$ cat config.mk
export PLATFORM = ihp-sg13g2
export DESIGN_NAME = blink_tick_ctrl_flat
export DESIGN_NICKNAME = d
export VERILOG_FILES = /design/src/rtl/blink_tick_ctrl_if.sv /design/src/rtl/blink_tick_ctrl.sv /design/src/flat_wrapper.sv
export SDC_FILE = /design/constraint.sdc
export NUM_CORES = 1
export LEC_CHECK = 0
export BUFFER_PORTS_ARGS = -buffer_cell sg13g2_buf_2
export CAP_MARGIN = 30
export CORE_ASPECT_RATIO = 0.5
export CORE_MARGIN = 20
export CORE_UTILIZATION = 56
export DETAILED_ROUTE_END_ITERATION = 10
export PLACE_DENSITY_LB_ADDON = 0.2
export SYNTH_ARGS = -nofsm -noshare
export SYNTH_HDL_FRONTEND = slang
export SYNTH_SLANG_ARGS = --single-unit
$ cat constraint.sdc
create_clock -name CLOCK_50 -period 1.7 [get_ports CLOCK_50]
set_clock_uncertainty 0.2 [all_clocks]
set_input_delay 0.425 -clock CLOCK_50 [delete_from_list [all_inputs] [get_ports CLOCK_50]]
set_output_delay 0.425 -clock CLOCK_50 [all_outputs]
set_load 0.01 [all_outputs]
$ cat src/rtl/blink_tick_ctrl_if.sv
// rtl/blink_tick_ctrl_if.sv - button inputs and blink control outputs of blink_tick_ctrl
interface blink_tick_ctrl_if;
  logic [1:0] KEY;
  logic       TICK;
  logic [1:0] SPEED;
  logic       PAUSED;
  logic [1:0] KEY_HELD;

  modport master (output KEY, input TICK, SPEED, PAUSED, KEY_HELD);
  modport slave  (input KEY, output TICK, SPEED, PAUSED, KEY_HELD);
endinterface

$ cat src/rtl/blink_tick_ctrl.sv
// rtl/blink_tick_ctrl.sv - button debounce, speed/pause control and blink TICK strobe generator
// Optional macro KEY_REPEAT_EN: auto-repeat speed steps while KEY[0] stays held.
module blink_tick_ctrl #(
  parameter int BASE_PERIOD     = 25000000,
  parameter int DEBOUNCE_CYCLES = 1000000,
  parameter int REPEAT_CYCLES   = 25000000
) (
  input  logic             CLOCK_50,
  input  logic             RESET_N,
  blink_tick_ctrl_if.slave bus
);
  typedef enum logic [1:0] {REL, PRESS_CHK, HELD, REL_CHK} deb_state_e;

  localparam logic [31:0] DEB_LAST = 32'(DEBOUNCE_CYCLES - 1);
  localparam bit          CFG_OK   = (BASE_PERIOD >= 16) && (DEBOUNCE_CYCLES >= 1) &&
                                     (REPEAT_CYCLES >= 1);

  if (!CFG_OK) begin : g_cfg_err
    $error("blink_tick_ctrl: BASE_PERIOD must be >=16, DEBOUNCE/REPEAT cycles >=1");
  end

  logic [1:0]  r_sync1;
  logic [1:0]  r_sync2;
  logic [1:0]  w_key_dn;
  logic [1:0]  w_press;
  logic [1:0]  w_held;
  logic        w_speed_step;
  logic        w_pause_step;
  logic [1:0]  r_speed;
  logic        r_paused;
  logic        r_tick;
  logic [31:0] r_tcnt;
  logic [31:0] w_limit;

  // Two-flop synchroniser; released (1) out of reset so a key held through reset reads as a new press.
  always_ff @(posedge CLOCK_50) begin
    if (!RESET_N) begin
      r_sync1 <= 2'b11;
      r_sync2 <= 2'b11;
    end else begin
      r_sync1 <= bus.KEY;
      r_sync2 <= r_sync1;
    end
  end

  assign w_key_dn = ~r_sync2;

  for (genvar g = 0; g < 2; g++) begin : g_deb
    deb_state_e  r_state;
    deb_state_e  w_state_nxt;
    logic [31:0] r_dcnt;
    logic [31:0] w_dcnt_nxt;
    logic        w_pulse;

    always_ff @(posedge CLOCK_50) begin
      if (!RESET_N) begin
        r_state <= REL;
        r_dcnt  <= '0;
      end else begin
        r_state <= w_state_nxt;
        r_dcnt  <= w_dcnt_nxt;
      end
    end

    always_comb begin
      w_state_nxt = r_state;
      w_dcnt_nxt  = r_dcnt;
      w_pulse     = 1'b0;
      case (r_state)
        REL: begin
          if (w_key_dn[g]) begin
            w_state_nxt = PRESS_CHK;
            w_dcnt_nxt  = '0;
          end
        end
        PRESS_CHK: begin
          if (!w_key_dn[g]) begin
            w_state_nxt = REL;
          end else if (r_dcnt == DEB_LAST) begin
            w_state_nxt = HELD;
            w_pulse     = 1'b1;
          end else begin
            w_dcnt_nxt = r_dcnt + 32'd1;
          end
        end
        HELD: begin
          if (!w_key_dn[g]) begin
            w_state_nxt = REL_CHK;
            w_dcnt_nxt  = '0;
          end
        end
        REL_CHK: begin
          if (w_key_dn[g]) begin
            w_state_nxt = HELD;
          end else if (r_dcnt == DEB_LAST) begin
            w_state_nxt = REL;
          end else begin
            w_dcnt_nxt = r_dcnt + 32'd1;
          end
        end
        default: w_state_nxt = REL;
      endcase
    end

    assign w_press[g] = w_pulse;
    assign w_held[g]  = (r_state == HELD) || (r_state == REL_CHK);
  end

`ifdef KEY_REPEAT_EN
  localparam logic [31:0] REP_LAST = 32'(REPEAT_CYCLES - 1);

  logic [31:0] r_rcnt;
  logic        w_rep_pulse;

  // Counter saturates during a release bounce so a due repeat fires once the key settles back.
  assign w_rep_pulse = (g_deb[0].r_state == HELD) && w_key_dn[0] && (r_rcnt == REP_LAST);

  always_ff @(posedge CLOCK_50) begin
    if (!RESET_N || !w_held[0]) begin
      r_rcnt <= '0;
    end else if (w_rep_pulse) begin
      r_rcnt <= '0;
    end else if (r_rcnt != REP_LAST) begin
      r_rcnt <= r_rcnt + 32'd1;
    end
  end

  assign w_speed_step = w_press[0] | w_rep_pulse;
`else
  assign w_speed_step = w_press[0];
`endif

  assign w_pause_step = w_press[1];
  assign w_limit      = (32'(BASE_PERIOD) >> r_speed) - 32'd1;

  // A speed step restarts the period, so it also swallows a coinciding terminal count.
  always_ff @(posedge CLOCK_50) begin
    if (!RESET_N) begin
      r_speed  <= '0;
      r_paused <= 1'b0;
      r_tcnt   <= '0;
      r_tick   <= 1'b0;
    end else begin
      r_tick <= 1'b0;
      if (w_pause_step) begin
        r_paused <= ~r_paused;
      end
      if (w_speed_step) begin
        r_speed <= r_speed + 2'd1;
        r_tcnt  <= '0;
      end else if (!r_paused) begin
        if (r_tcnt == w_limit) begin
          r_tcnt <= '0;
          r_tick <= 1'b1;
        end else begin
          r_tcnt <= r_tcnt + 32'd1;
        end
      end
    end
  end

  assign bus.TICK     = r_tick;
  assign bus.SPEED    = r_speed;
  assign bus.PAUSED   = r_paused;
  assign bus.KEY_HELD = w_held;
endmodule
$ cat src/flat_wrapper.sv
// flat-port wrapper written by rule: the top's interface ports become plain ports
module blink_tick_ctrl_flat 
#(
  parameter int BASE_PERIOD     = 25000000,
  parameter int DEBOUNCE_CYCLES = 1000000,
  parameter int REPEAT_CYCLES   = 25000000
)
  (CLOCK_50, RESET_N, bus_KEY, bus_TICK, bus_SPEED, bus_PAUSED, bus_KEY_HELD);
  blink_tick_ctrl_if bus_i ();
  input  logic CLOCK_50;
  input  logic RESET_N;
  input wire logic [$bits(bus_i.KEY)-1:0] bus_KEY;
  output wire logic [$bits(bus_i.TICK)-1:0] bus_TICK;
  output wire logic [$bits(bus_i.SPEED)-1:0] bus_SPEED;
  output wire logic [$bits(bus_i.PAUSED)-1:0] bus_PAUSED;
  output wire logic [$bits(bus_i.KEY_HELD)-1:0] bus_KEY_HELD;
  assign bus_i.KEY = bus_KEY;
  assign bus_TICK = bus_i.TICK;
  assign bus_SPEED = bus_i.SPEED;
  assign bus_PAUSED = bus_i.PAUSED;
  assign bus_KEY_HELD = bus_i.KEY_HELD;
  blink_tick_ctrl #(.BASE_PERIOD(BASE_PERIOD), .DEBOUNCE_CYCLES(DEBOUNCE_CYCLES), .REPEAT_CYCLES(REPEAT_CYCLES)) u_core (.CLOCK_50(CLOCK_50), .RESET_N(RESET_N), .bus(bus_i));
endmodule
-- Word level (Yosys, flattened, before mapping)
Index checks and enable logic that the tools add are counted.
- $add $sub $neg: 5
- equality and inequality tests: 21
- shift-type cells: 1
- muxes and demuxes: 34
- bitwise operators: 3
- reductions and logical operators: 10
- operator list (kind ; count):
    $mux W32 ; 11
    $pmux W32 S4 ; 2
    $add A32 B1 Y32 const B ; 3
    $eq A32 B20 Y1 const B ; 2
    $eq A32 B32 Y1 ; 1
    $shr A25 B2 Y32 const A ; 1
    $sub A32 B1 Y32 const B ; 1
    $mux W2 ; 12
    $pmux W2 S4 ; 2
    $reduce_and A4 Y1 ; 4
    $eq A2 B2 Y1 const B ; 4
    $ne A2 B1 Y1 const B ; 4
    $ne A2 B2 Y1 const B ; 4
    $mux W1 ; 7
    $ne A3 B1 Y1 const B ; 2
    $ne A3 B3 Y1 const B ; 2
    $eq A2 B1 Y1 const B ; 2
    $logic_not A2 Y1 ; 2
    $reduce_or A3 Y1 ; 1
    $add A2 B1 Y2 const B ; 1
    $logic_or A1 B1 Y1 ; 2
    $not A1 Y1 ; 2
    $not A2 Y2 ; 1
    $reduce_or A2 Y1 ; 1
- flip-flop bits (word level): 108
- bits of input ports: 4
- logic and storage cells: 84

-- Depth between registers and ports, before layout
Gate-level depths: netlist (run 1).
- depth after elaboration: 5
- depth in mapped cells: 10

-- Least setup slack after synthesis (run 1)
No wires, ideal clock.
- path type: reg-to-reg
- from: register u_core.g_deb[0].r_dcnt[2]
- to: register u_core.g_deb[0].r_dcnt[30]
- setup time: 0.125 ns
- data arrival time: 1.318 ns
- data required time: 1.375 ns
- setup slack: 0.057 ns
- cell stages (with the launch flop): 8
- clock period less this slack: 1.643 ns
- cells stage by stage: dfrbpq_1 -> nand4_1 -> or4_1 -> buf_4 -> nor4_2 -> nand3_1 -> mux2_1 -> nor2b_1
- cells in the longest elaborated chain, start to end: 4
- elaborated cells between the ends (all ways): 6
- RTL lines (what ; RTL line ; RTL):
    from (decl) ; blink_tick_ctrl.sv:51 ; logic [31:0] r_dcnt;
    from (signal assigned) ; blink_tick_ctrl.sv:61 ; r_dcnt <= w_dcnt_nxt;
    $add A32 B1 Y32 / $eq A32 B20 Y1 (equally long branches) ; - ;
    $mux W32 (*) ; blink_tick_ctrl.sv:79, blink_tick_ctrl.sv:95 ;
    $mux W32 (on tied branches) ; blink_tick_ctrl.sv:93, blink_tick_ctrl.sv:77 ;
    $pmux W32 S4 (*) ; blink_tick_ctrl.sv:69 ; case (r_state)
Every way passes the cells marked *; elsewhere a longest branch is shown, timed or not. The select of a mux whose other input is x is not followed.
A chain may end at the register's enable or synchronous reset.

-- Final worst setup path (run 1)
Same ends and word-level chain as after synthesis.

==> results by group, run 1 <==
Synth
  • Leading area contributor after synthesis: dfrbpq_1
  • Average cell area after synthesis: approximately 16 um^2
  • Synth Register Bits: 108
  • Synth cell types: 33
  • Synth top area share: 49.1%
  • Top_reg_cell synth: dfrbpq_1
  • Part of the Yosys area used for sequential elements: roughly half
  • Gate Count Post-Synth: 667
  • Synth area leaders: dfrbpq_1, nor2_1, xor2_1
  • Yosys warns: 1
  • Mapped Area: between 0.01 and 0.015 mm^2

Cells and area
  • Final Non-Filler Cells: just under 900
  • Proportion of layout cells with a drive suffix above 1: just under 9%
  • # fillers: a little over 800
  • Post-route cell area: around 0.013 mm^2
  • Multi-input logic area: ~0.005 mm^2
  • Antenna diodes: 0
  • Final cell utilization of the core: between 70% and 80%
  • Layout Nets: 871
  • FF+latch area: about 0.0053 mm^2
  • Layout area overhead: 20.9%

Clock network
  • H-tree levels: 4
  • CTS tree: built
  • Clk pin slew, worst setup/hold paths: ~0.03 ns
  • Clock buffer depth: 2
  • Clock Latency Late Sink: ~0.3 ns
  • CTS sink count: roughly 110
  • Root Buffer: buf_8
  • Num CTS Buffers: 17

Place
  • GP Congestion: around 0.45
  • Detail Placement HPWL: about 13000 um
  • Port Buffers: 9
  • Post-Place Cell Area: around 0.012 mm^2
  • DP Cell Count: 819

Die
  • Initial Util: around 58%
  • Row cnt: 25
  • Die footprint: between 0.03 and 0.04 mm^2
  • Chip height: approximately 140 um
  • # IOs: 10
  • Core area: 0.0185 mm^2
  • Taps Inserted: 0
  • Die Span X: 236 um

Worst setup path
  • Slowest-stage cell, CP: or4_1
  • Required time of the worst setup path: ~1.7 ns
  • Max incr delay on CP: roughly 0.28 ns
  • Worst setup path class: reg -> reg
  • Buffer and inverter count on the worst path: 2
  • Setup crit start kind: flip-flop
  • Arrival @ worst endpoint: ~1.7 ns
  • Critical Path Most Common Cell: buf_1
  • Cell family with most CP delay: simple AND/OR/NAND/NOR gates
  • CP Max Fanout: 4
  • R2r setup slk: between 0.001 and 0.0015 ns
  • R2R depth: 8
  • Crit. End Element: flip-flop
  • RR Endpoint: u_core.g_deb[0].r_dcnt[30]
  • FF-to-FF Start: u_core.g_deb[0].r_dcnt[2]
  • Worst path cell trace: nand4_1 > or4_1 > nor4_2 > buf_1 > buf_1 > nand3_1 > mux2_1 > nor2b_1

STA
  • RSZ-0062 raised after global routing: yes
  • Max-fanout violation count: 1
  • Fin crit share: between 90% and 100%
  • Worst slew pin tran: 0.283 ns
  • # setup viols final: 0
  • Max Slew Vio Count: 0
  • Rel. slew slack: 88.7%
  • Fin crit period: 1.70 ns
  • Final hold vios: 0
  • Hold_ws: between 0.06 and 0.07 ns
  • Fmax: between 500 and 600 MHz

Job
  • Max-cap violations: 0

Status
  • Failing checks: max-fanout violations
  • Status: complete, but fails checks

Routing
  • WL final: between 15000 and 20000 um
  • Antenna viol nets, final: 0
  • Via density per instance: roughly 5.7
  • Vias: between 4k and 5k
  • Initial DRC count: roughly 320
  • Pre-antenna DRT Iters: 4
  • Wire length per cell: a little over 20 um
  • DRC: 0

Global routing
  • Gr usage total: about 7.0%
  • First-pass GRT wire length: 27700 um
  • Total grt overflow: 0
  • Number of global-route vias before repair: between 4k and 5k
  • Antenna violations before repair: 0
  • Largest net degree at the start of global routing: 17

Power and ir drop
  • Maximum VDD drop: about 5000 uV
  • Power Dens Cells: between 400 and 500 mW/mm^2
  • Leakage: around 420 nW

Worst hold path
  • HP Start: u_core.r_sync1[1]
  • Hold Crit Endpoint: u_core.r_sync2[1]
  • Hold Path Class: reg -> reg
  • Worst hold path cell count: 1
[per-layer routing]
metal	vias up	track usage, %	wire [um]
Metal1	2653	-	-
Metal2	2158	18.4	9940
Metal3	134	10.2	6780
Metal4	4	0.173	811
Metal5	-	0	45
[what timing repair did]
| action | CTS | global route |
|---|---|---|
| hold buffers | 0 | 0 |
| gates resized for setup | 1 | 33 |
| setup endpoints to repair | 19 | 56 |
| setup buffers | 7 | 24 |
| pin swaps | 2 | 16 |
[worst max path at each step]
| stage | cells after the start | endpoint | slack [ns] | start |
|---|---|---|---|---|
| 3_3_place_gp | 8 | u_core.g_deb[0].r_dcnt[28] | 0.02 | u_core.g_deb[0].r_dcnt[7] |
| 2_1_floorplan | 7 | u_core.g_deb[0].r_dcnt[30] | 0.06 | u_core.g_deb[0].r_dcnt[2] |
| 3_5_place_dp | 8 | u_core.g_deb[0].r_dcnt[26] | 0.002 | u_core.g_deb[0].r_dcnt[7] |
| 6_report | 8 | u_core.g_deb[0].r_dcnt[30] | 0.001 | u_core.g_deb[0].r_dcnt[2] |
| 4_1_cts | 8 | u_core.g_deb[0].r_dcnt[26] | 0.008 | u_core.g_deb[0].r_dcnt[7] |
| 5_1_grt | 8 | u_core.g_deb[0].r_dcnt[30] | -0.08 | u_core.g_deb[0].r_dcnt[2] |
[report_power, final]
group	internal, mW	total, mW	switching, mW
Combinational	0.0320	0.119	0.0865
Clock	1.42	2.14	0.724
Sequential	3.45	3.45	0.00564
Total	4.89	5.71	0.817
[cell usage in the layout, fill, tap and decap left out, types with 16 or more instances in the layout]
cell and n:
buf_2 26, tiehi 108, xnor2_1 37, nor4_1 21
nor3_1 18, nand3_1 48, xor2_1 40, nand4_1 50
buf_16 16, nand2_1 38, nand2b_1 18, dfrbpq_1 99
and2_1 17, inv_1 27, nor2_1 106, buf_1 95
[state kept, by name, indices dropped and copies added, names as in the netlist]
name / count
u_core.g_deb.r_dcnt: 64
u_core.bus.TICK: 1
u_core.bus.SPEED: 2
u_core.r_sync1: 2
u_core.r_sync2: 2
u_core.r_tcnt: 32
u_core.bus.PAUSED: 1
u_core.g_deb.r_state: 4
[cells by family (layout without fill, tap and decap cells)]
logic type | count (synthesis) | count (layout) | synth area share, %
mux | 9 | 9 | 1.51
compound gates | 30 | 30 | 2.82
xor+xnor | 77 | 77 | 10.4
flops | 108 | 108 | 49.1
buf+inv | 77 | 172 | 5.35
other cells | 1 | 108 | 0.0673
simple gates | 365 | 365 | 30.8
[metrics by stage]
step                      power (mW)  worst slack [ns]  setup TNS [ns]
final                           5.71           0.00134               0
after CTS                       5.74           0.00794               0
after global routing            5.86           -0.0832          -0.453
after global placement          3.59            0.0182               0
after detailed placement        3.59           0.00196               0
after floorplan                 3.56            0.0570               0
[Yosys cell counts (3+ instances only)]
library cell	count
dfrbpq_1	108
nor2_1	108
nand4_1	50
nand3_1	48
xor2_1	40
nand2_1	39
buf_1	38
xnor2_1	37
nor4_1	27
inv_1	23
and2_1	19
nor3_1	19
nand2b_1	18
buf_2	12
a21oi_1	10
mux2_1	9
o21ai_1	9
nor2b_1	7
or4_1	7
a22oi_1	6
and4_1	6
and3_1	5
nand3b_1	4
a21o_1	3
buf_4	3
or2_1	3
[cell type report]
type                            instances  share of cell area, %
Clock inverter                          4                  0.167
Tie cell                              108                   6.01
Inverter                               23                  0.960
Timing Repair Buffer                  128                   8.08
Sequential cell                       108                   40.7
Multi-Input combinational cell        481                   38.4
Clock buffer                           17                   5.74
(Power assumes the default switching activity.)
==> run 2: changes to the inputs <==
--- a/config.mk
+++ b/config.mk
@@ -12,6 +12,7 @@
 export CORE_UTILIZATION = 56
 export DETAILED_ROUTE_END_ITERATION = 10
 export PLACE_DENSITY_LB_ADDON = 0.2
+export RECOVER_POWER = 100
 export SYNTH_ARGS = -nofsm -noshare
 export SYNTH_HDL_FRONTEND = slang
 export SYNTH_SLANG_ARGS = --single-unit
==> results by group, run 2 (synthesized netlist as in run 1, its figures left out) <==
Status
  • Status: complete, but fails checks
  • Failing checks: max-fanout violations, negative setup slack

Global routing
  • Total grt overflow: 0
  • Antenna violations before repair: 0
  • First-pass GRT wire length: 27700 um
  • Largest net degree at the start of global routing: 17
  • Gr usage total: under 10%
  • Number of global-route vias before repair: slightly below 5k

Place
  • Port Buffers: 9
  • GP Congestion: between 0.4 and 0.5
  • Detail Placement HPWL: around 13000 um

Worst setup path
  • Required time of the worst setup path: 1.67 ns
  • Setup crit start kind: flip-flop
  • Worst setup path class: reg -> reg
  • Arrival @ worst endpoint: roughly 1.7 ns
  • CP Max Fanout: 4
  • Crit. End Element: flip-flop

Clock network
  • Root Buffer: buf_8
  • Clock Latency Late Sink: approximately 0.3 ns
  • Clk pin slew, worst setup/hold paths: roughly 0.030 ns
  • H-tree levels: 4
  • Clock buffer depth: 2
  • CTS sink count: 108
  • Num CTS Buffers: 17
  • Hold-fix buffer count after cts: 0
  • CTS tree: built

Power and ir drop
  • Switching pwr: 0.816 mW
  • Sequential share of power: around 61%
  • Internal power: 4.89 mW
  • Pwr Total: 5.71 mW
  • Clock power frac: 37.5%
  • Comb pwr share: 2.1%
  • Net Sw Frac: 14.3%
  • Leakage: 417 nW
  • Maximum VDD drop: ~5100 uV
  • Power Dens Cells: between 400 and 500 mW/mm^2

Routing
  • Antenna viol nets, final: 0
  • DRC: 0
  • Pre-antenna DRT Iters: 4
  • Via density per instance: about 5.7
  • Wire length per cell: slightly above 20 um
  • WL final: between 15000 and 20000 um
  • Vias: around 5k
  • Initial DRC count: ~320

STA
  • Fin crit share: 100%
  • Fin crit period: about 1.7 ns
  • Worst slew pin tran: approximately 0.29 ns
  • Setup TNS: -0.00654 ns
  • Rel. slew slack: 88.5%
  • Max Slew Vio Count: 0
  • RSZ-0062 raised after global routing: yes
  • Fmax: between 500 and 600 MHz
  • Max-fanout violation count: 1
  • # setup viols final: 1
  • Post-route setup slack: -0.00654 ns
  • Final hold vios: 0

Worst hold path
  • Hold Path Class: reg -> reg

Cells and area
  • Layout area overhead: 20.9%
  • Proportion of layout cells with a drive suffix above 1: under 10%
  • Most common cell after layout, fill and taps aside: tiehi
  • Antenna diodes: 0
  • Layout Nets: around 870
  • Biggest regs: u_core.g_deb.r_dcnt: 64 flops, u_core.r_tcnt: 32 flops, u_core.g_deb.r_state: 4 flops
  • Most frequent cells in the layout: tiehi, nor2_1, buf_1, dfrbpq_1, nand4_1
  • Max FFs per register: 64
  • Top reg by flops: u_core.g_deb.r_dcnt

Die
  • # IOs: 10
  • Die footprint: approximately 0.033 mm^2
  • Initial Util: between 50 and 60%
  • Core area: around 0.019 mm^2
  • Die Span X: between 200 and 250 um
  • Taps Inserted: 0
  • Chip height: 138 um
  • Row cnt: 25

Job
  • Max-cap violations: 0
==> run 2: changes by cell type in the layout (fill, tap and decap cells not counted) <==
| cell | before | now |
|---|---|---|
| buf_2 | 26 | 22 |
| buf_1 | 95 | 99 |
==> run 2: what timing repair did <==
action,in CTS,in global routing
gates resized for setup,1,33
setup buffers,7,24
endpoints found under the setup margin,19,56
endpoints found under the hold margin,0,0
pin swaps,2,16
==> run 2: final cells by class <==
class,count,area (um^2)
Sequential cell,108,5310
Multi-Input combinational cell,481,5000
Clock inverter,4,21.8
Timing Repair Buffer,128,1050
Fill cell,823,5470
Inverter,23,125
Clock buffer,17,749
Tie cell,108,784
==> run 2: worst paths after layout <==
path,from,to,slack (ns),depth (start not counted)
max,u_core.g_deb[0].r_dcnt[2],u_core.g_deb[0].r_dcnt[30],-0.007,8
min,u_core.r_sync1[1],u_core.r_sync2[1],0.07,1
max reg2reg,u_core.g_deb[0].r_dcnt[2],u_core.g_deb[0].r_dcnt[30],-0.007,8
min reg2reg,u_core.r_sync1[1],u_core.r_sync2[1],0.07,1
==> run 2: stage by stage <==
step	hold WS, ns	cell area (um^2)	util (%)	worst slack, ns	instances
final	0.0672	13000	70.4	-0.00654	869
after global routing	0.0588	13000	70.4	-0.0832	869
after CTS	0.0608	12700	68.8	0.00794	847
after detailed placement	0.0605	11900	64.3	0.00196	819
after global placement	0.0538	11900	64.3	0.0182	819
after floorplan	0.0526	11600	-	0.0570	774
==> run 2: power groups by stage <==
stage	Sequential (mW)	Clock [mW]	Combinational (mW)
after global routing	3.45	2.27	0.136
after floorplan	3.48	0	0.0784
after detailed placement	3.48	0	0.110
after global placement	3.48	0	0.108
final	3.45	2.14	0.119
after CTS	3.45	2.18	0.112
==> run 2: metal layers <==
metal   part of all wire (%)  vias to the layer above  wire length (um)  track usage, %
Metal4                   4.5                        4               796           0.173
Metal3                    39                      136              6810            10.2
Metal5                  0.27                        -                48               0
Metal2                    56                     2170              9920            18.4
Metal1                     -                     2653                 -               -
==> run 2: critical path, stage by stage, from the launching register on <==
cell	delay, ns
dfrbpq_1	0.22
nand4_1	0.16
or4_1	0.28
nor4_2	0.14
buf_1	0.12
buf_1	0.07
nand3_1	0.11
mux2_1	0.18
nor2b_1	0.10
